Note: the PDK is modified. The flow below ran on ASAP7 with modified .lib files, in which the cells' delays, pin capacitances and power were randomly rescaled. The results are therefore not those of the original ASAP7. The other PDK files (.lef, .gds, wire RC) are unchanged.

[src/rtl/event_encoder.sv]
// Registered 8-to-3 event encoder. Event pulses on d are captured into a
// sticky pending register and presented one at a time, round-robin, as a
// 3-bit index s with a valid/ready handshake.
module event_encoder (
  input  logic       clk,
  input  logic       rst,
  input  logic       e,
  input  logic [7:0] d,
  input  logic       clr_ovf,
  output logic [2:0] s,
  output logic       valid,
  input  logic       ready,
  output logic [7:0] pending,
  output logic       ovf
);

  typedef enum logic {StIdle, StHold} state_e;

  state_e     r_state;
  state_e     w_state_next;

  logic [7:0] r_pending;
  logic [2:0] r_s;
  logic [2:0] r_ptr;
  logic       r_ovf;

  logic       w_accept;
  logic [7:0] w_set;
  logic [7:0] w_clr_mask;
  logic [7:0] w_pending_next;
  logic       w_ovf_set;
  logic       w_found;
  logic [2:0] w_sel;

  // Accept happens only while presenting; ready never reaches an output combinationally.
  assign w_accept   = (r_state == StHold) && ready;
  assign w_set      = e ? d : 8'h00;
  assign w_clr_mask = w_accept ? (8'h01 << r_s) : 8'h00;

  // Set wins over the accept-clear on the same bit.
  assign w_pending_next = (r_pending & ~w_clr_mask) | w_set;

  // A repeat request counts as overflow only if the bit is not being consumed this edge.
  assign w_ovf_set = |(w_set & r_pending & ~w_clr_mask);

  // Round-robin scan: first pending bit at or above the pointer, wrapping modulo 8.
  always_comb begin
    logic [2:0] w_idx;
    w_found = 1'b0;
    w_sel   = r_ptr;
    w_idx   = r_ptr;
    for (int k = 0; k < 8; k++) begin
      w_idx = r_ptr + 3'(k);
      if (!w_found && r_pending[w_idx]) begin
        w_found = 1'b1;
        w_sel   = w_idx;
      end
    end
  end

  // FSM state register.
  always_ff @(posedge clk or posedge rst) begin
    if (rst) begin
      r_state <= StIdle;
    end else begin
      r_state <= w_state_next;
    end
  end

  // FSM next-state logic.
  always_comb begin
    w_state_next = r_state;
    unique case (r_state)
      StIdle: if (w_found) w_state_next = StHold;
      StHold: if (ready)   w_state_next = StIdle;
      default:             w_state_next = StIdle;
    endcase
  end

  // Datapath registers: pending set, overflow flag, presented index, rr pointer.
  always_ff @(posedge clk or posedge rst) begin
    if (rst) begin
      r_pending <= 8'h00;
      r_ovf     <= 1'b0;
      r_s       <= 3'd0;
      r_ptr     <= 3'd0;
    end else begin
      r_pending <= w_pending_next;
      if (w_ovf_set) begin
        r_ovf <= 1'b1;
      end else if (clr_ovf) begin
        r_ovf <= 1'b0;
      end
      // s is loaded only from IDLE, so it stays frozen for the whole HOLD.
      if ((r_state == StIdle) && w_found) begin
        r_s <= w_sel;
      end
      if (w_accept) begin
        r_ptr <= r_s + 3'd1;
      end
    end
  end

  // FSM outputs.
  always_comb begin
    valid   = (r_state == StHold);
    s       = r_s;
    pending = r_pending;
    ovf     = r_ovf;
  end

endmodule

[config.mk]
export PLATFORM = asap7
export DESIGN_NAME = event_encoder
export DESIGN_NICKNAME = d
export VERILOG_FILES = /design/src/rtl/event_encoder.sv
export SDC_FILE = /design/constraint.sdc
export NUM_CORES = 1
export LEC_CHECK = 0
export BUFFER_PORTS_ARGS = -buffer_cell BUFx2_ASAP7_75t_R
export CORE_MARGIN = 2.5
export CORE_UTILIZATION = 40
export CORNER = WC
export DETAILED_ROUTE_END_ITERATION = 10
export HOLD_SLACK_MARGIN = 10.0
export PLACE_DENSITY = 0.69
export SYNTH_ARGS = -nofsm -noshare
export SYNTH_HDL_FRONTEND = slang
export SYNTH_SLANG_ARGS = --single-unit
export WC_NLDM_LIB_FILES = /design/modified/asap7sc7p5t_AO_RVT_SS_nldm_211120.lib /design/modified/asap7sc7p5t_INVBUF_RVT_SS_nldm_220122.lib /design/modified/asap7sc7p5t_OA_RVT_SS_nldm_211120.lib /design/modified/asap7sc7p5t_SIMPLE_RVT_SS_nldm_211120.lib /design/modified/asap7sc7p5t_SEQ_RVT_SS_nldm_220123.lib
[constraint.sdc]
# times in ps, capacitances in fF
create_clock -name clk -period 420 [get_ports clk]
set_input_delay 126 -clock clk [delete_from_list [all_inputs] [get_ports clk]]
set_output_delay 126 -clock clk [all_outputs]
set_load 1 [all_outputs]
[asap7_excerpts/config.mk]
# Some lines of asap7/config.mk
# A value set with ?= is a default, which the design's own settings replace.
export DONT_USE_CELLS          = *x1p*_ASAP7* *xp*_ASAP7*
export DONT_USE_CELLS          += SDF* ICG*
export IO_PLACER_H             ?= M4
export IO_PLACER_V             ?= M5
export PLACE_DENSITY ?= 0.60
export MIN_ROUTING_LAYER       ?= M2
export MIN_CLK_ROUTING_LAYER   ?= M4
export MAX_ROUTING_LAYER       ?= M7
[asap7_excerpts/tech.lef]
# Some lines of asap7/lef/asap7_tech_1x_201209.lef
LAYER M2
  TYPE ROUTING ;
  DIRECTION HORIZONTAL ;
  WIDTH 0.018 ;
  PITCH 0.045 0.036 ;
END M2
LAYER M3
  TYPE ROUTING ;
  DIRECTION VERTICAL ;
  PITCH 0.036 ;
  WIDTH 0.018 ;
END M3
LAYER M4
  TYPE ROUTING ;
  DIRECTION HORIZONTAL ;
  PITCH 0.048 ;
  WIDTH 0.024 ;
END M4
LAYER M5
  TYPE ROUTING ;
  DIRECTION VERTICAL ;
  PITCH 0.048 ;
  WIDTH 0.024 ;
END M5
LAYER M6
  TYPE ROUTING ;
  DIRECTION HORIZONTAL ;
  PITCH 0.064 ;
  WIDTH 0.032 ;
END M6
LAYER M7
  TYPE ROUTING ;
  DIRECTION VERTICAL ;
  PITCH 0.064 ;
  WIDTH 0.032 ;
  TYPE ROUTING ;
  DIRECTION VERTICAL ;
END M7
# Some lines of asap7/lef/asap7sc7p5t_28_R_1x_220121a.lef
SITE asap7sc7p5t
  CLASS CORE ;
  SIZE 0.054 BY 0.270 ;
END asap7sc7p5t
[asap7_excerpts/setRC.tcl]
# Some lines of asap7/setRC.tcl
# kohm/um and fF/um, for estimates until the routed wires are extracted.
set_layer_rc -layer M2 -resistance 4.62311E-02 -capacitance 1.84542E-01
set_layer_rc -layer M3 -resistance 3.63251E-02 -capacitance 1.53955E-01
set_layer_rc -layer M4 -resistance 2.03083E-02 -capacitance 1.89434E-01
set_layer_rc -layer M5 -resistance 1.93005E-02 -capacitance 1.71593E-01
set_layer_rc -layer M6 -resistance 1.18619E-02 -capacitance 1.76146E-01
set_layer_rc -layer M7 -resistance 1.25311E-02 -capacitance 1.47030E-01
set_wire_rc -signal -resistance 3.23151E-02 -capacitance 1.73323E-01
set_wire_rc -clock -resistance 5.13971E-02 -capacitance 1.44549E-01
[asap7_excerpts/modified/cells.lib]
/* Modified .lib (not the original ASAP7 values) */
/* Excerpt of the modified library that the flow read. It holds, for a selection of cell families,
   the type with the most total area after synthesis (run 1). Some cells of the worst setup path
   after synthesis (run 1) are included. Some of that path's arcs have their delay table, with only
   the index points near the path's slews and loads. Of an arc's conditions, only those that set its
   delay on the path are kept. Further tables are examples, with their first few index points only.
   All files have the units and conditions of the first. Other cells, attributes and tables are
   omitted. */
/* /design/modified/asap7sc7p5t_AO_RVT_SS_nldm_211120.lib (modified) */
library (asap7sc7p5t_AO_RVT_SS_nldm_211120) {
  delay_model : table_lookup;
  capacitive_load_unit (1,ff);
  leakage_power_unit : "1pW";
  time_unit : "1ps";
  voltage_unit : "1V";
  nom_voltage : 0.63;
  lu_table_template (delay_template_7x7_x1) {
    variable_1 : input_net_transition;
    variable_2 : total_output_net_capacitance;
  }
  cell (AO221x1_ASAP7_75t_R) {
    area : 0.1458;
    pin (Y) {
      direction : output;
      function : "(A1 * A2) + (B1 * B2) + (C)";
      timing () {
        related_pin : "A1";
        timing_sense : positive_unate;
        timing_type : combinational;
        when : "(A2 * B1 * !B2 * !C)";
        cell_fall (delay_template_7x7_x1) {
          index_1 ("10, 20, 40, 80");
          index_2 ("2.88, 5.76");
          values ( \
            "52.4477, 66.0837", \
            "54.2486, 67.8881", \
            "57.4428, 71.0832", \
            "62.9607, 76.6909" \
          );
        }
      }
    }
    pin (A1) {
      direction : input;
      capacitance : 0.45027;
      rise_capacitance : 0.447349;
      fall_capacitance : 0.45027;
    }
    pin (A2) {
      direction : input;
      capacitance : 0.416808;
      rise_capacitance : 0.415872;
      fall_capacitance : 0.416808;
    }
    pin (B1) {
      direction : input;
      capacitance : 0.498166;
      rise_capacitance : 0.498051;
      fall_capacitance : 0.498166;
    }
    pin (B2) {
      direction : input;
      capacitance : 0.464593;
      rise_capacitance : 0.464593;
      fall_capacitance : 0.460379;
    }
    pin (C) {
      direction : input;
      capacitance : 0.461332;
      rise_capacitance : 0.457016;
      fall_capacitance : 0.461332;
    }
  }
  cell (AOI21x1_ASAP7_75t_R) {
    area : 0.11664;
    leakage_power () {
      value : 2550.37;
    }
    pin (Y) {
      direction : output;
      function : "(!A1 * !B) + (!A2 * !B)";
    }
    pin (A1) {
      direction : input;
      capacitance : 1.06033;
      rise_capacitance : 1.05143;
      fall_capacitance : 1.06033;
    }
    pin (A2) {
      direction : input;
      capacitance : 0.911913;
      rise_capacitance : 0.911913;
      fall_capacitance : 0.909596;
    }
    pin (B) {
      direction : input;
      capacitance : 1.09834;
      rise_capacitance : 1.09834;
      fall_capacitance : 1.09617;
    }
  }
}
/* /design/modified/asap7sc7p5t_INVBUF_RVT_SS_nldm_220122.lib (modified) */
library (asap7sc7p5t_INVBUF_RVT_SS_nldm_211120) {
  lu_table_template (delay_template_7x7_x1) {
    variable_1 : input_net_transition;
    variable_2 : total_output_net_capacitance;
  }
  cell (BUFx2_ASAP7_75t_R) {
    area : 0.0729;
    leakage_power () {
      value : 1546.44;
    }
    pin (Y) {
      direction : output;
      function : "A";
    }
    pin (A) {
      direction : input;
      capacitance : 0.481175;
      rise_capacitance : 0.481175;
      fall_capacitance : 0.481056;
    }
  }
  cell (BUFx3_ASAP7_75t_R) {
    area : 0.08748;
    pin (Y) {
      direction : output;
      function : "A";
      timing () {
        related_pin : "A";
        timing_sense : positive_unate;
        timing_type : combinational;
        cell_fall (delay_template_7x7_x1) {
          index_1 ("5, 10, 20");
          index_2 ("1.44, 2.88, 5.76");
          values ( \
            "16.3807, 18.6041, 22.3421", \
            "17.4451, 19.6802, 23.4028", \
            "19.857, 22.0944, 25.8261" \
          );
        }
      }
    }
    pin (A) {
      direction : input;
      capacitance : 0.558322;
      rise_capacitance : 0.558273;
      fall_capacitance : 0.558322;
    }
  }
  cell (INVx1_ASAP7_75t_R) {
    area : 0.04374;
    leakage_power () {
      value : 756.659;
    }
    pin (Y) {
      direction : output;
      function : "!A";
    }
    pin (A) {
      direction : input;
      capacitance : 0.555615;
      rise_capacitance : 0.555615;
      fall_capacitance : 0.554988;
    }
  }
  cell (INVx2_ASAP7_75t_R) {
    area : 0.05832;
    pin (Y) {
      direction : output;
      function : "!A";
      timing () {
        related_pin : "A";
        timing_sense : negative_unate;
        timing_type : combinational;
        cell_fall (delay_template_7x7_x1) {
          index_1 ("40, 80");
          index_2 ("1.44, 2.88");
          values ( \
            "10.5941, 14.1562", \
            "14.3013, 19.3632" \
          );
        }
      }
    }
    pin (A) {
      direction : input;
      capacitance : 1.06499;
      rise_capacitance : 1.06499;
      fall_capacitance : 1.06334;
    }
  }
}
/* /design/modified/asap7sc7p5t_OA_RVT_SS_nldm_211120.lib (modified) */
library (asap7sc7p5t_OA_RVT_SS_nldm_211120) {
  lu_table_template (delay_template_7x7_x1) {
    variable_1 : input_net_transition;
    variable_2 : total_output_net_capacitance;
  }
  power_lut_template (power_template_7x7_x1) {
    variable_1 : input_transition_time;
    variable_2 : total_output_net_capacitance;
  }
  cell (OA211x2_ASAP7_75t_R) {
    area : 0.11664;
    leakage_power () {
      value : 2761.01;
    }
    pin (Y) {
      direction : output;
      function : "(A1 * B * C) + (A2 * B * C)";
      timing () {
        related_pin : "C";
        timing_sense : positive_unate;
        timing_type : combinational;
        when : "(A1 * A2 * B)";
        cell_fall (delay_template_7x7_x1) {
          index_1 ("10, 20, 40");
          index_2 ("1.44, 2.88");
          values ( \
            "41.5291, 46.1148", \
            "43.9867, 48.58", \
            "49.4054, 53.9728" \
          );
        }
      }
      internal_power () {
        related_pin : "C";
        when : "(!A1 * A2 * B)";
        rise_power (power_template_7x7_x1) {
          index_1 ("5, 10");
          index_2 ("1.44, 2.88");
          values ( \
            "0.15574, 0.159822", \
            "0.155008, 0.159101" \
          );
        }
      }
    }
    pin (A1) {
      direction : input;
      capacitance : 0.407266;
      rise_capacitance : 0.405049;
      fall_capacitance : 0.407266;
    }
    pin (A2) {
      direction : input;
      capacitance : 0.433263;
      rise_capacitance : 0.433263;
      fall_capacitance : 0.432858;
    }
    pin (B) {
      direction : input;
      capacitance : 0.328448;
      rise_capacitance : 0.328448;
      fall_capacitance : 0.323941;
    }
    pin (C) {
      direction : input;
      capacitance : 0.33764;
      rise_capacitance : 0.33764;
      fall_capacitance : 0.331442;
    }
  }
}
/* /design/modified/asap7sc7p5t_SIMPLE_RVT_SS_nldm_211120.lib (modified) */
library (asap7sc7p5t_SIMPLE_RVT_SS_nldm_211120) {
  lu_table_template (delay_template_7x7_x1) {
    variable_1 : input_net_transition;
    variable_2 : total_output_net_capacitance;
  }
  power_lut_template (power_template_7x7_x1) {
    variable_1 : input_transition_time;
    variable_2 : total_output_net_capacitance;
  }
  cell (AND2x2_ASAP7_75t_R) {
    area : 0.08748;
    leakage_power () {
      value : 2506.89;
    }
    pin (Y) {
      direction : output;
      function : "(A * B)";
    }
    pin (A) {
      direction : input;
      capacitance : 0.393796;
      rise_capacitance : 0.393796;
      fall_capacitance : 0.384696;
    }
    pin (B) {
      direction : input;
      capacitance : 0.431541;
      rise_capacitance : 0.431101;
      fall_capacitance : 0.431541;
    }
  }
  cell (AND3x1_ASAP7_75t_R) {
    area : 0.08748;
    pin (Y) {
      direction : output;
      function : "(A * B * C)";
      timing () {
        related_pin : "C";
        timing_sense : positive_unate;
        timing_type : combinational;
        cell_fall (delay_template_7x7_x1) {
          index_1 ("20, 40");
          index_2 ("0.72, 1.44, 2.88");
          values ( \
            "17.637, 20.2376, 24.9649", \
            "21.8153, 24.4357, 29.1734" \
          );
        }
      }
    }
    pin (A) {
      direction : input;
      capacitance : 0.482828;
      rise_capacitance : 0.4814;
      fall_capacitance : 0.482828;
    }
    pin (B) {
      direction : input;
      capacitance : 0.449797;
      rise_capacitance : 0.449797;
      fall_capacitance : 0.441746;
    }
    pin (C) {
      direction : input;
      capacitance : 0.449102;
      rise_capacitance : 0.449102;
      fall_capacitance : 0.439495;
    }
  }
  cell (NAND2x1_ASAP7_75t_R) {
    area : 0.08748;
    leakage_power () {
      value : 1713.43;
    }
    pin (Y) {
      direction : output;
      function : "(!A) + (!B)";
      timing () {
        related_pin : "A";
        timing_sense : negative_unate;
        timing_type : combinational;
        cell_rise (delay_template_7x7_x1) {
          index_1 ("5, 10, 20");
          index_2 ("0.72, 1.44, 2.88");
          values ( \
            "11.0202, 14.5146, 21.3561", \
            "12.2307, 15.7551, 22.625", \
            "14.8352, 18.3382, 25.2083" \
          );
        }
      }
      internal_power () {
        related_pin : "B";
        rise_power (power_template_7x7_x1) {
          index_1 ("5, 10");
          index_2 ("0.72, 1.44, 2.88");
          values ( \
            "0.185801, 0.191612, 0.19584", \
            "0.17817, 0.185447, 0.190487" \
          );
        }
      }
    }
    pin (A) {
      direction : input;
      capacitance : 0.869405;
      rise_capacitance : 0.869405;
      fall_capacitance : 0.838875;
    }
    pin (B) {
      direction : input;
      capacitance : 0.868977;
      rise_capacitance : 0.868891;
      fall_capacitance : 0.868977;
    }
  }
  cell (NOR2x1_ASAP7_75t_R) {
    area : 0.08748;
    leakage_power () {
      value : 1433.68;
    }
    pin (Y) {
      direction : output;
      function : "(!A * !B)";
      timing () {
        related_pin : "A";
        timing_sense : negative_unate;
        timing_type : combinational;
        cell_rise (delay_template_7x7_x1) {
          index_1 ("5, 10, 20");
          index_2 ("0.72, 1.44");
          values ( \
            "7.94848, 10.599", \
            "8.87878, 11.549", \
            "10.4893, 13.1794" \
          );
        }
      }
    }
    pin (A) {
      direction : input;
      capacitance : 0.987215;
      rise_capacitance : 0.958747;
      fall_capacitance : 0.987215;
    }
    pin (B) {
      direction : input;
      capacitance : 1.00344;
      rise_capacitance : 1.00344;
      fall_capacitance : 1.00163;
    }
  }
  cell (OR3x1_ASAP7_75t_R) {
    area : 0.08748;
    leakage_power () {
      value : 1213.76;
    }
    pin (Y) {
      direction : output;
      function : "(A) + (B) + (C)";
      timing () {
        related_pin : "A";
        timing_sense : positive_unate;
        timing_type : combinational;
        cell_fall (delay_template_7x7_x1) {
          index_1 ("5, 10");
          index_2 ("0.72, 1.44");
          values ( \
            "37.4587, 42.5798", \
            "38.1419, 43.2814" \
          );
        }
      }
    }
    pin (A) {
      direction : input;
      capacitance : 0.422868;
      rise_capacitance : 0.422868;
      fall_capacitance : 0.422298;
    }
    pin (B) {
      direction : input;
      capacitance : 0.393395;
      rise_capacitance : 0.388318;
      fall_capacitance : 0.393395;
    }
    pin (C) {
      direction : input;
      capacitance : 0.393796;
      rise_capacitance : 0.386917;
      fall_capacitance : 0.393796;
    }
  }
  cell (TIEHIx1_ASAP7_75t_R) {
    area : 0.04374;
    leakage_power () {
      value : 1.37679;
    }
    pin (H) {
      direction : output;
      function : "1";
    }
  }
  cell (XNOR2x2_ASAP7_75t_R) {
    area : 0.16038;
    leakage_power () {
      value : 3312.76;
    }
    pin (Y) {
      direction : output;
      function : "(A * B) + (!A * !B)";
      timing () {
        related_pin : "A";
        timing_sense : positive_unate;
        timing_type : combinational;
        when : "B";
        cell_rise (delay_template_7x7_x1) {
          index_1 ("5, 10, 20");
          index_2 ("1.44, 2.88, 5.76");
          values ( \
            "22.5581, 26.7212, 33.9144", \
            "23.4943, 27.6589, 34.8527", \
            "25.3394, 29.4964, 36.6925" \
          );
        }
      }
    }
    pin (A) {
      direction : input;
      capacitance : 0.730775;
      rise_capacitance : 0.730115;
      fall_capacitance : 0.730775;
    }
    pin (B) {
      direction : input;
      capacitance : 0.695621;
      rise_capacitance : 0.695621;
      fall_capacitance : 0.626655;
    }
  }
}
/* /design/modified/asap7sc7p5t_SEQ_RVT_SS_nldm_220123.lib (modified) */
library (asap7sc7p5t_SEQ_RVT_SS_nldm_220123) {
  lu_table_template (delay_template_7x7) {
    variable_1 : input_net_transition;
    variable_2 : total_output_net_capacitance;
  }
  power_lut_template (passive_power_template_7x1) {
    variable_1 : input_transition_time;
  }
  cell (DFFASRHQNx1_ASAP7_75t_R) {
    area : 0.37908;
    leakage_power () {
      value : 5846.41;
    }
    pin (QN) {
      direction : output;
      function : "IQN";
      timing () {
        related_pin : "CLK";
        timing_sense : non_unate;
        timing_type : rising_edge;
        cell_rise (delay_template_7x7) {
          index_1 ("5, 10, 20");
          index_2 ("2.88, 5.76");
          values ( \
            "64.0361, 78.7637", \
            "65.259, 79.9861", \
            "67.7193, 82.4465" \
          );
        }
      }
    }
    pin (CLK) {
      direction : input;
      capacitance : 0.355865;
      rise_capacitance : 0.355865;
      fall_capacitance : 0.355385;
      internal_power () {
        when : "(!D * !RESETN * !SETN * !QN)";
        rise_power (passive_power_template_7x1) {
          index_1 ("5, 10, 20");
          values ( \
            "0.15071, 0.149594, 0.147826" \
          );
        }
      }
    }
    pin (D) {
      direction : input;
      capacitance : 0.432805;
      rise_capacitance : 0.432805;
      fall_capacitance : 0.427788;
    }
    pin (RESETN) {
      direction : input;
      capacitance : 0.5773;
      rise_capacitance : 0.5773;
      fall_capacitance : 0.574874;
    }
    pin (SETN) {
      direction : input;
      capacitance : 0.841656;
      rise_capacitance : 0.841656;
      fall_capacitance : 0.841238;
    }
    ff (IQN,IQNN) {
      clear : "!SETN";
      clocked_on : "CLK";
      next_state : "!D";
      preset : "!RESETN";
    }
  }
}
The following results are with the modified .lib, not the original.
# Cells and area after synthesis (run 1), for the excerpt's cell types
# synth_cells_by_type
cell	n	total_area_um2
DFFASRHQNx1	16	6.065
OA211x2	14	1.633
NAND2x1	16	1.400
AOI21x1	10	1.166
AND2x2	12	1.050
XNOR2x2	6	0.962
OR3x1	10	0.875
INVx1	17	0.744
AO221x1	5	0.729
NOR2x1	6	0.525
BUFx2	7	0.510
AND3x1	4	0.350
BUFx3	2	0.175
INVx2	1	0.058
TIEHIx1	1	0.044
types not in the excerpt (20)	64	7.596
total	191	23.882

# Slew, load and delay along the worst setup path after synthesis (run 1)
# Ideal clock, no wire load.
# synth_launch
kind	flip-flop to flip-flop
launch_clock_arrival_ps	0.0
# synth_path_arcs
cell	arc	edge_in_out	input_transition_ps	fanout	load_fF	arc_delay_ps
DFFASRHQNx1	CLK->QN	rise->rise	0.0	9	4.46	70.9
INVx2	A->Y	rise->fall	55.0	2	1.39	11.9
BUFx6f	A->Y	fall->fall	12.2	10	4.64	18.6
OA211x2	C->Y	fall->fall	10.0	3	1.28	41.0
OR3x1	C->Y	fall->fall	17.3	3	2.07	51.4
AO221x1	A1->Y	fall->fall	29.9	5	3.20	57.3
OR5x1	C->Y	fall->fall	37.9	4	2.20	80.1
AND3x1	C->Y	fall->fall	39.0	1	0.47	20.7
OA21x2	B->Y	fall->fall	7.0	1	0.42	16.4
OR3x1	A->Y	fall->fall	9.4	1	0.56	36.9
BUFx3	A->Y	fall->fall	16.0	1	0.43	17.3
# synth_path_end
t_arrival_ps	422.5
t_required_ps	413.4
slack_ps	-9.0

The following results are with the modified .lib, not the original.
==> impl_metrics.csv, run 1 <==
group,metric,value,unit
final_layout,drive_gt1_share,46.5,%
sta,setup_slack,-3.78,ps
global_route,grt_use_m4,2.04,%
power_and_ir_drop,power_density,13400,nW/um^2
final_layout,multi_input_comb_area,16.1,sq um
synthesis,syn_area,23.9,sq um
sta,relSlewSlack,63.9,%
clock_tree,cts_tree,"done",
synthesis,netlist_instances,191,
global_route,grt_pass1_wl,860,um
detailed_routing,drt-vias-per-instance,6.70,
sta,tightest_slew,115,ps
final_layout,mostFrequentLayoutCells,"28 x BUFx2, 27 x BUFx3, 17 x INVx1",
run_status,failed_checks,"setup timing",
global_route,grt_start_max_net_pins,25,
clock_tree,cts_buffer_depth,2,
global_route,use_m3,8.39,%
synthesis,yosys_warnings,1,
placed_design,gp_congestion,0.612,
final_layout,nets,271,
detailed_routing,drtIter0Drc,105,
detailed_routing,drc,0,
die,die_y,12.7,um
die,row_count,27,
sta,setup_viol,2,
sta,hold_ws,80.9,ps
synthesis,ys_types,35,
die,start_util,42.7,%
clock_tree,path_clk_slew,27,ps
detailed_routing,wl_per_cell,1.90,um
power_and_ir_drop,p_leak,0.367,uW
critical_path,end_kind,"flop",
synthesis,ys_ff_latch,16,
die,core,55.9,sq um
global_route,grt_usage,4.01,%
global_route,m2_usage,8.03,%
hold_path,min_path_type,"flop to flop",
power_and_ir_drop,total_power,415,uW
sta,period_needed,424,ps
die,ioPinCount,26,
final_layout,fillCellCount,319,
placed_design,portBuffers,25,
sta,timing.clock.skew,3.30,ps
sta,setup_tns,-3.96,ps
sta,min_period_over_period,101,%
critical_path,arrival,445,ps
die,die-area,162,sq um
sta,rsz0062_at_grt,"true",
job,maxCapViolCount,0,
die,dieWidth,12.7,um
sta,max_freq,2360,MHz
critical_path,required,441,ps
critical_path,crit_type,"flop to flop",
clock_tree,cts_buffers,3,
power_and_ir_drop,irDropWorstVdd,2880,uV
run_status,status,"finished with violations",
detailed_routing,first_pass_iters,3,
global_route,grt_overflow,0,
clock_tree,root_buffer,"BUFx2",
clock_tree,htreeDepth,1,
final_layout,regArea,6.07,sq um
synthesis,syn_area_per_cell,0.125,sq um
clock_tree,clock_sinks,16,
global_route,busiest_layer,"M3",
critical_path,cp_max_fo,7,
final_layout,syn2layout_area_growth,29.3,%
detailed_routing,final_antenna_net_count,0,
detailed_routing,wl_m2,209,um
detailed_routing,dr_wl_m3,302,um
synthesis,synthArstFlopShare,100,%
clock_tree,clkLatencyLatePin,40,ps
final_layout,antenna_cells,0,
detailed_routing,wl_m4,62,um
synthesis,ys.flop_type,"DFFASRHQNx1",
global_route,grt_pass1_vias,1765,
synthesis,yosysSeqAreaShare,25.4,%
detailed_routing,vias,2078,
detailed_routing,wirelength,588,um
placed_design,post-place-cells,292,
placed_design,dp_hpwl,479,um
critical_path,worstSetupStartpointType,"flop",
sta,hold_viol_final,0,
sta,maxSlewViolCount,0,
final_layout,final_cells,310,
final_layout,layout_commonest_cell,"BUFx2",
cell usage after synthesis (4+ instances only):
library cell	count	area, sq um
AOI211x1	4	0.700
AO221x1	5	0.729
AOI21x1	10	1.17
BUFx2	7	0.510
OR3x1	10	0.875
NOR2x1	6	0.525
OR2x2	5	0.437
AND3x1	4	0.350
AO21x1	11	0.962
DFFASRHQNx1	16	6.07
INVx1	17	0.744
AND2x2	12	1.05
OA211x2	14	1.63
AO22x1	7	0.919
XNOR2x2	6	0.962
NAND2x1	16	1.40
OA21x2	14	1.43
final timing paths:
check	from	endpoint	slack, ps	depth (start not counted)
max	r_ptr[1]$_DFFE_PP0P_	s[1]$_DFFE_PP0P_	-4	11
min	s[1]$_DFFE_PP0P_	s[1]$_DFFE_PP0P_	81	1
max reg2reg	r_ptr[1]$_DFFE_PP0P_	s[1]$_DFFE_PP0P_	-4	11
min reg2reg	s[1]$_DFFE_PP0P_	s[1]$_DFFE_PP0P_	81	1
max in group asynchronous	rst	pending[7]$_DFF_PP0_	282	2
min in group asynchronous	rst	ovf$_DFFE_PP0P_	113	2
final cells by class:
class	count	area share, %
Inverter	18	2.60
Tie cell	16	2.27
Tap cell	54	5.10
Multi-Input combinational cell	145	52.2
Clock buffer	3	0.708
Sequential cell	16	19.6
Timing Repair Buffer	58	17.5
state kept, by name, indices dropped and copies added (netlist names):
name,flops
pending,8
r_ptr,3
s,3
ovf,1
valid,1
cell families (layout without fill, tap and decap cells):
logic type      Yosys count  in the layout  share of synthesized area [%]
buf+inv                  29             79                           7.45
flops                    16             16                           25.4
xor+xnor                  9              9                           6.11
simple gates             63             63                           24.5
other cells               1             16                          0.183
compound gates           73             73                           36.3
worst max-delay path, cell delays in order (launching register included):
cell and delay [ps]:
DFFASRHQNx1 66, BUFx6f 24, BUFx12f 17, BUFx12f 16
NAND2x2 12, XNOR2x2 40, OA21x2 20, OR4x1 59
OR4x1 55, AO33x2 55, XNOR2x1 22, AOI221x1 17
power by group:
part	leakage [uW]	switching [uW]	internal, uW
Clock	0.00232	9.74	6.50
Combinational	0.300	154	191
Sequential	0.0651	15.4	37.7
stage by stage:
step	setup slack (ps)	instance area (sq um)	util [%]
after global routing	-8.94	30.9	55.2
final	-3.78	30.9	55.2
after global placement	3.75	28.7	51.4
after detailed placement	2.55	28.7	51.4
after floorplan	-7.72	24.6	-
after CTS	3.58	28.9	51.7
metal layers:
metal	up-vias	share of wire [%]
M4	15	11
M1	806	-
M3	100	51
M7	-	0
M5	0	2.6
M2	1157	36
M6	0	0
timing repair:
action | in CTS | in global routing
endpoints found under the setup margin | 0 | 3
hold buffers | 0 | 0
setup buffers | 0 | 14
gates resized for setup | 0 | 8
hold endpoints to repair | 0 | 0
No activity file was read; power rests on OpenSTA's default activity.
==> inputs of run 2 (changes only) <==
Settings changed: PLACE_DENSITY 0.69 to 0.67.
Clock period 420 ps to 415 ps, I/O delays scaled along.
The following results are with the modified .lib, not the original.
==> impl_metrics.csv, run 2 (same netlist as run 1, synthesis figures left out) <==
group,metric,value,unit
run_status,status,"finished, final reports clean",
detailed_routing,wl_m2,201,um
sta,setup_viol,0,
critical_path,end_kind,"flop",
final_layout,largest_reg_flops,8,
global_route,grt_overflow,0,
detailed_routing,wirelength,561,um
detailed_routing,first_pass_iters,4,
sta,tightest_slew,109,ps
die,die_y,12.7,um
final_layout,multi_input_comb_area,16.0,sq um
sta,hold_viol_final,0,
detailed_routing,dr.max_layer_used,"M5",
final_layout,layout_commonest_cell,"BUFx2",
die,dieWidth,12.7,um
final_layout,syn2layout_area_growth,23.7,%
final_layout,fillCellCount,327,
clock_tree,cts_buffers,3,
sta,maxSlewViolCount,0,
sta,hold_ws,81.8,ps
final_layout,nets,261,
final_layout,drive_gt1_share,43.7,%
sta,rsz0062_at_grt,"true",
clock_tree,path_clk_slew,28,ps
power_and_ir_drop,power_frac_seq,13.1,%
sta,min_period_over_period,99.0,%
die,ioPinCount,26,
clock_tree,root_buffer,"BUFx2",
detailed_routing,drt-vias-per-instance,6.51,
sta,relSlewSlack,66.1,%
power_and_ir_drop,p_sw,175,uW
global_route,grt_start_max_net_pins,32,
clock_tree,hold_buffers,0,
placed_design,gp_congestion,0.593,
final_layout,final_cells,301,
die,start_util,42.7,%
die,core,55.9,sq um
detailed_routing,vias,1961,
power_and_ir_drop,clkPwrFrac,6.0,%
clock_tree,htreeDepth,1,
power_and_ir_drop,p_leak,0.339,uW
power_and_ir_drop,internal_power,223,uW
detailed_routing,dr_wl_m3,288,um
clock_tree,cts_tree,"done",
critical_path,worstSetupStartpointType,"flop",
global_route,grt_pass1_wl,898,um
final_layout,mostFrequentLayoutCells,"28 x BUFx2, 21 x BUFx3, 17 x INVx1",
clock_tree,clkLatencyLatePin,41,ps
job,maxCapViolCount,0,
power_and_ir_drop,irDropWorstVdd,2950,uV
global_route,grt_pass1_vias,1864,
detailed_routing,drc,0,
critical_path,crit_type,"flop to flop",
placed_design,portBuffers,25,
power_and_ir_drop,power_density,13500,nW/um^2
placed_design,dp_hpwl,491,um
critical_path,cp_max_fo,31,
global_route,grt_usage,4.12,%
power_and_ir_drop,p_comb_share,80.9,%
critical_path,required,436,ps
sta,period_needed,411,ps
clock_tree,cts_buffer_depth,2,
detailed_routing,drtIter0Drc,21,
placed_design,post-place-cells,296,
sta,timing.clock.skew,3.17,ps
die,row_count,27,
final_layout,regArea,6.07,sq um
detailed_routing,final_antenna_net_count,0,
sta,max_freq,2430,MHz
clock_tree,clock_sinks,16,
die,die-area,162,sq um
critical_path,arrival,432,ps
detailed_routing,wl_m4,50,um
hold_path,min_path_type,"flop to flop",
power_and_ir_drop,swShare,44.0,%
detailed_routing,wl_per_cell,1.86,um
sta,setup_tns,0,ps
final_layout,antenna_cells,0,
run 2: power groups by stage:
stage                     registers [uW]  clock network [uW]  logic, uW
after floorplan                     51.4                   0        242
after detailed placement            52.8                   0        320
after global placement              52.3                   0        320
after global routing                53.2                25.4        339
final                               52.0                24.0        322
after CTS                           52.2                24.3        320
run 2: worst paths after layout:
kind | end | cells after the start | slack [ps] | startpoint
min in group asynchronous | r_ptr[0]$_DFFE_PP0P_ | 2 | 109 | rst
min | s[1]$_DFFE_PP0P_ | 1 | 82 | s[1]$_DFFE_PP0P_
min reg2reg | s[1]$_DFFE_PP0P_ | 1 | 82 | s[1]$_DFFE_PP0P_
max in group asynchronous | pending[7]$_DFF_PP0_ | 2 | 283 | rst
max reg2reg | s[1]$_DFFE_PP0P_ | 9 | 4 | r_ptr[1]$_DFFE_PP0P_
max | s[1]$_DFFE_PP0P_ | 9 | 4 | r_ptr[1]$_DFFE_PP0P_
run 2: per-stage QoR:
step / power (uW) / worst slack (ps) / util (%) / cell area, sq um
floorplan: 293 / -12.7 / - / 24.6
finish: 398 / 4.04 / 52.8 / 29.5
CTS: 397 / 1.57 / 52.6 / 29.4
global placement: 372 / 5.58 / 51.9 / 29.0
detailed placement: 373 / 3.71 / 51.9 / 29.0
global route: 417 / -7.61 / 52.8 / 29.5
run 2: metal layers:
metal | vias to the layer above | GRT usage [%]
M1 | 787 | -
M2 | 1064 | 8.18
M3 | 89 | 8.78
M4 | 21 | 1.85
M5 | 0 | 1.02
M6 | 0 | 0
M7 | - | 0
run 2: area by class of cell:
cell class	count	area share [%]
tie cells	16	2.37
flip-flops and latches	16	20.5
multi-input cells	145	54.1
well taps	54	5.33
inverters	18	2.71
repair buffers	48	13.6
clock buffers	4	1.33
run 2: worst max-delay path, stage by stage (launching register included):
cell and delay [ps]:
DFFASRHQNx1 58, BUFx10 31, NAND2x1 12, OA211x2 41
OR3x1 47, AO221x1 50, OR4x1 54, AO33x2 56
XNOR2x1 23, AOI221x1 17
run 2: timing repair:
| item | in CTS | in global routing |
|---|---|---|
| setup buffers | 0 | 1 |
| resized for setup | 0 | 1 |
| setup endpoints to repair | 0 | 3 |
==> inputs of run 3 (changes only) <==
Settings changed: PLACE_DENSITY 0.67 to not set.
Clock period 415 ps to 331 ps, I/O delays scaled along.
The following results are with the modified .lib, not the original.
==> impl_metrics.csv, run 3 (same netlist as run 1, synthesis figures left out) <==
group,metric,value,unit
final_layout,final_core_util,58.5,%
power_and_ir_drop,irDropWorstVdd,3700,uV
sta,setup_slack,-83.2,ps
power_and_ir_drop,p_comb_share,83.8,%
critical_path,arrival,435,ps
final_layout,nets,297,
critical_path,crit_type,"flop to flop",
placed_design,gp_congestion,0.565,
power_and_ir_drop,p_sw,231,uW
final_layout,layout_commonest_cell,"BUFx3",
sta,min_period_over_period,125,%
clock_tree,htreeDepth,1,
power_and_ir_drop,power_frac_seq,11.0,%
global_route,grt_start_max_net_pins,26,
power_and_ir_drop,clkPwrFrac,5.2,%
die,ioPinCount,26,
power_and_ir_drop,swShare,40.6,%
detailed_routing,wl_per_cell,1.70,um
sta,tightest_slew,114,ps
power_and_ir_drop,internal_power,337,uW
die,dieWidth,12.7,um
placed_design,dp_hpwl,499,um
global_route,grt_usage,4.26,%
clock_tree,cts_buffer_depth,2,
clock_tree,clkLatencyLatePin,40,ps
clock_tree,cts_resized,0,
die,die-area,162,sq um
power_and_ir_drop,power_density,17400,nW/um^2
critical_path,worstSetupStartpointType,"flop",
final_layout,final_cells,337,
sta,timing.clock.skew,2.80,ps
clock_tree,root_buffer,"BUFx2",
final_layout,drive_gt1_share,50.9,%
final_layout,antenna_cells,0,
clock_tree,cts_tree,"done",
power_and_ir_drop,p_leak,0.397,uW
detailed_routing,vias,2132,
detailed_routing,final_antenna_net_count,0,
power_and_ir_drop,total_power,568,uW
die,start_util,42.7,%
final_layout,largest_reg_flops,8,
detailed_routing,drtIter0Drc,58,
sta,hold_viol_final,0,
final_layout,syn2layout_area_growth,36.9,%
global_route,grt_pass1_wl,913,um
global_route,grt_overflow,0,
sta,setup_viol,4,
final_layout,mostFrequentLayoutCells,"56 x BUFx3, 28 x BUFx2, 17 x INVx1",
hold_path,min_path_type,"flop to flop",
detailed_routing,drc,0,
critical_path,end_kind,"flop",
final_layout,stdcell_area,32.7,sq um
placed_design,portBuffers,25,
critical_path,required,352,ps
job,maxCapViolCount,0,
sta,rsz0062_at_grt,"true",
sta,relSlewSlack,64.5,%
placed_design,post-place-cells,331,
run_status,failed_checks,"setup timing",
sta,maxSlewViolCount,0,
die,row_count,27,
detailed_routing,wirelength,572,um
global_route,grt_pass1_vias,1950,
critical_path,cp_max_fo,25,
detailed_routing,drt-vias-per-instance,6.33,
sta,period_needed,414,ps
placed_design,placed_area,32.1,sq um
die,die_y,12.7,um
clock_tree,cts_buffers,3,
clock_tree,path_clk_slew,26,ps
detailed_routing,first_pass_iters,4,
run_status,status,"finished with violations",
die,core,55.9,sq um
clock_tree,clock_sinks,16,
sta,max_freq,2410,MHz
## run 3: power by group through the flow
| stage | combinational [uW] | clock, uW | sequential (uW) |
|---|---|---|---|
| finish | 476 | 29.6 | 62.4 |
| global placement | 471 | 0 | 63.3 |
| CTS | 473 | 30.2 | 62.7 |
| detailed placement | 472 | 0 | 63.2 |
| floorplan | 303 | 0 | 64.4 |
| global route | 497 | 31.9 | 64.0 |
## run 3: path summary, 6_finish.rpt
path / from / end / slack [ps] / cells after the start
min in group asynchronous: rst / valid$_DFF_PP0_ / 86 / 2
worst max-delay path: r_ptr[1]$_DFFE_PP0P_ / s[0]$_DFFE_PP0P_ / -83 / 9
worst min-delay path: r_ptr[1]$_DFFE_PP0P_ / r_ptr[1]$_DFFE_PP0P_ / 77 / 2
max in group asynchronous: rst / ovf$_DFFE_PP0P_ / 221 / 2
worst min register to register: r_ptr[1]$_DFFE_PP0P_ / r_ptr[1]$_DFFE_PP0P_ / 77 / 2
worst max register to register: r_ptr[1]$_DFFE_PP0P_ / s[0]$_DFFE_PP0P_ / -83 / 9
## run 3: timing repair
item | CTS | global route
pin swaps | 1 | 0
setup endpoints to repair | 4 | 4
hold buffers | 0 | 0
setup buffers | 1 | 1
## run 3: critical path: stages (launching register included)
cell and delay, ps:
DFFASRHQNx1 62, BUFx6f 30, OR2x2 33, XNOR2x2 43, OR3x1 44, AO22x1 36
OR5x1 81, NAND2x1 24, AND2x2 20, OR3x1 21
## run 3: final cells by class
cell class                 count  area [sq um]
clock buffer                   4         0.394
tap                           54          1.57
fill                         319          23.2
tie                           16         0.700
inverter                      18         0.802
multi-input combinational    145          16.0
sequential                    16          6.07
timing repair buffer          84          7.16
## run 3: metrics by stage
step / hold WS (ps) / TNS, ps / worst slack [ps]
floorplan: 71.2 / -304 / -96.5
global placement: 77.5 / -277 / -83.6
detailed placement: 78.0 / -274 / -81.1
CTS: 77.5 / -274 / -81.3
global route: 79.8 / -317 / -93.5
finish: 76.5 / -280 / -83.2
## run 3: routing by layer
| metal | wire, um | share of wire [%] | track usage [%] | vias to the layer above |
|---|---|---|---|---|
| M6 | 0 | 0 | 0 | 0 |
| M1 | - | - | - | 859 |
| M7 | 0 | 0 | 0 | - |
| M3 | 287 | 50 | 8.95 | 106 |
| M4 | 61 | 11 | 1.82 | 18 |
| M5 | 20 | 3.5 | 1.16 | 0 |
| M2 | 203 | 35 | 8.60 | 1149 |
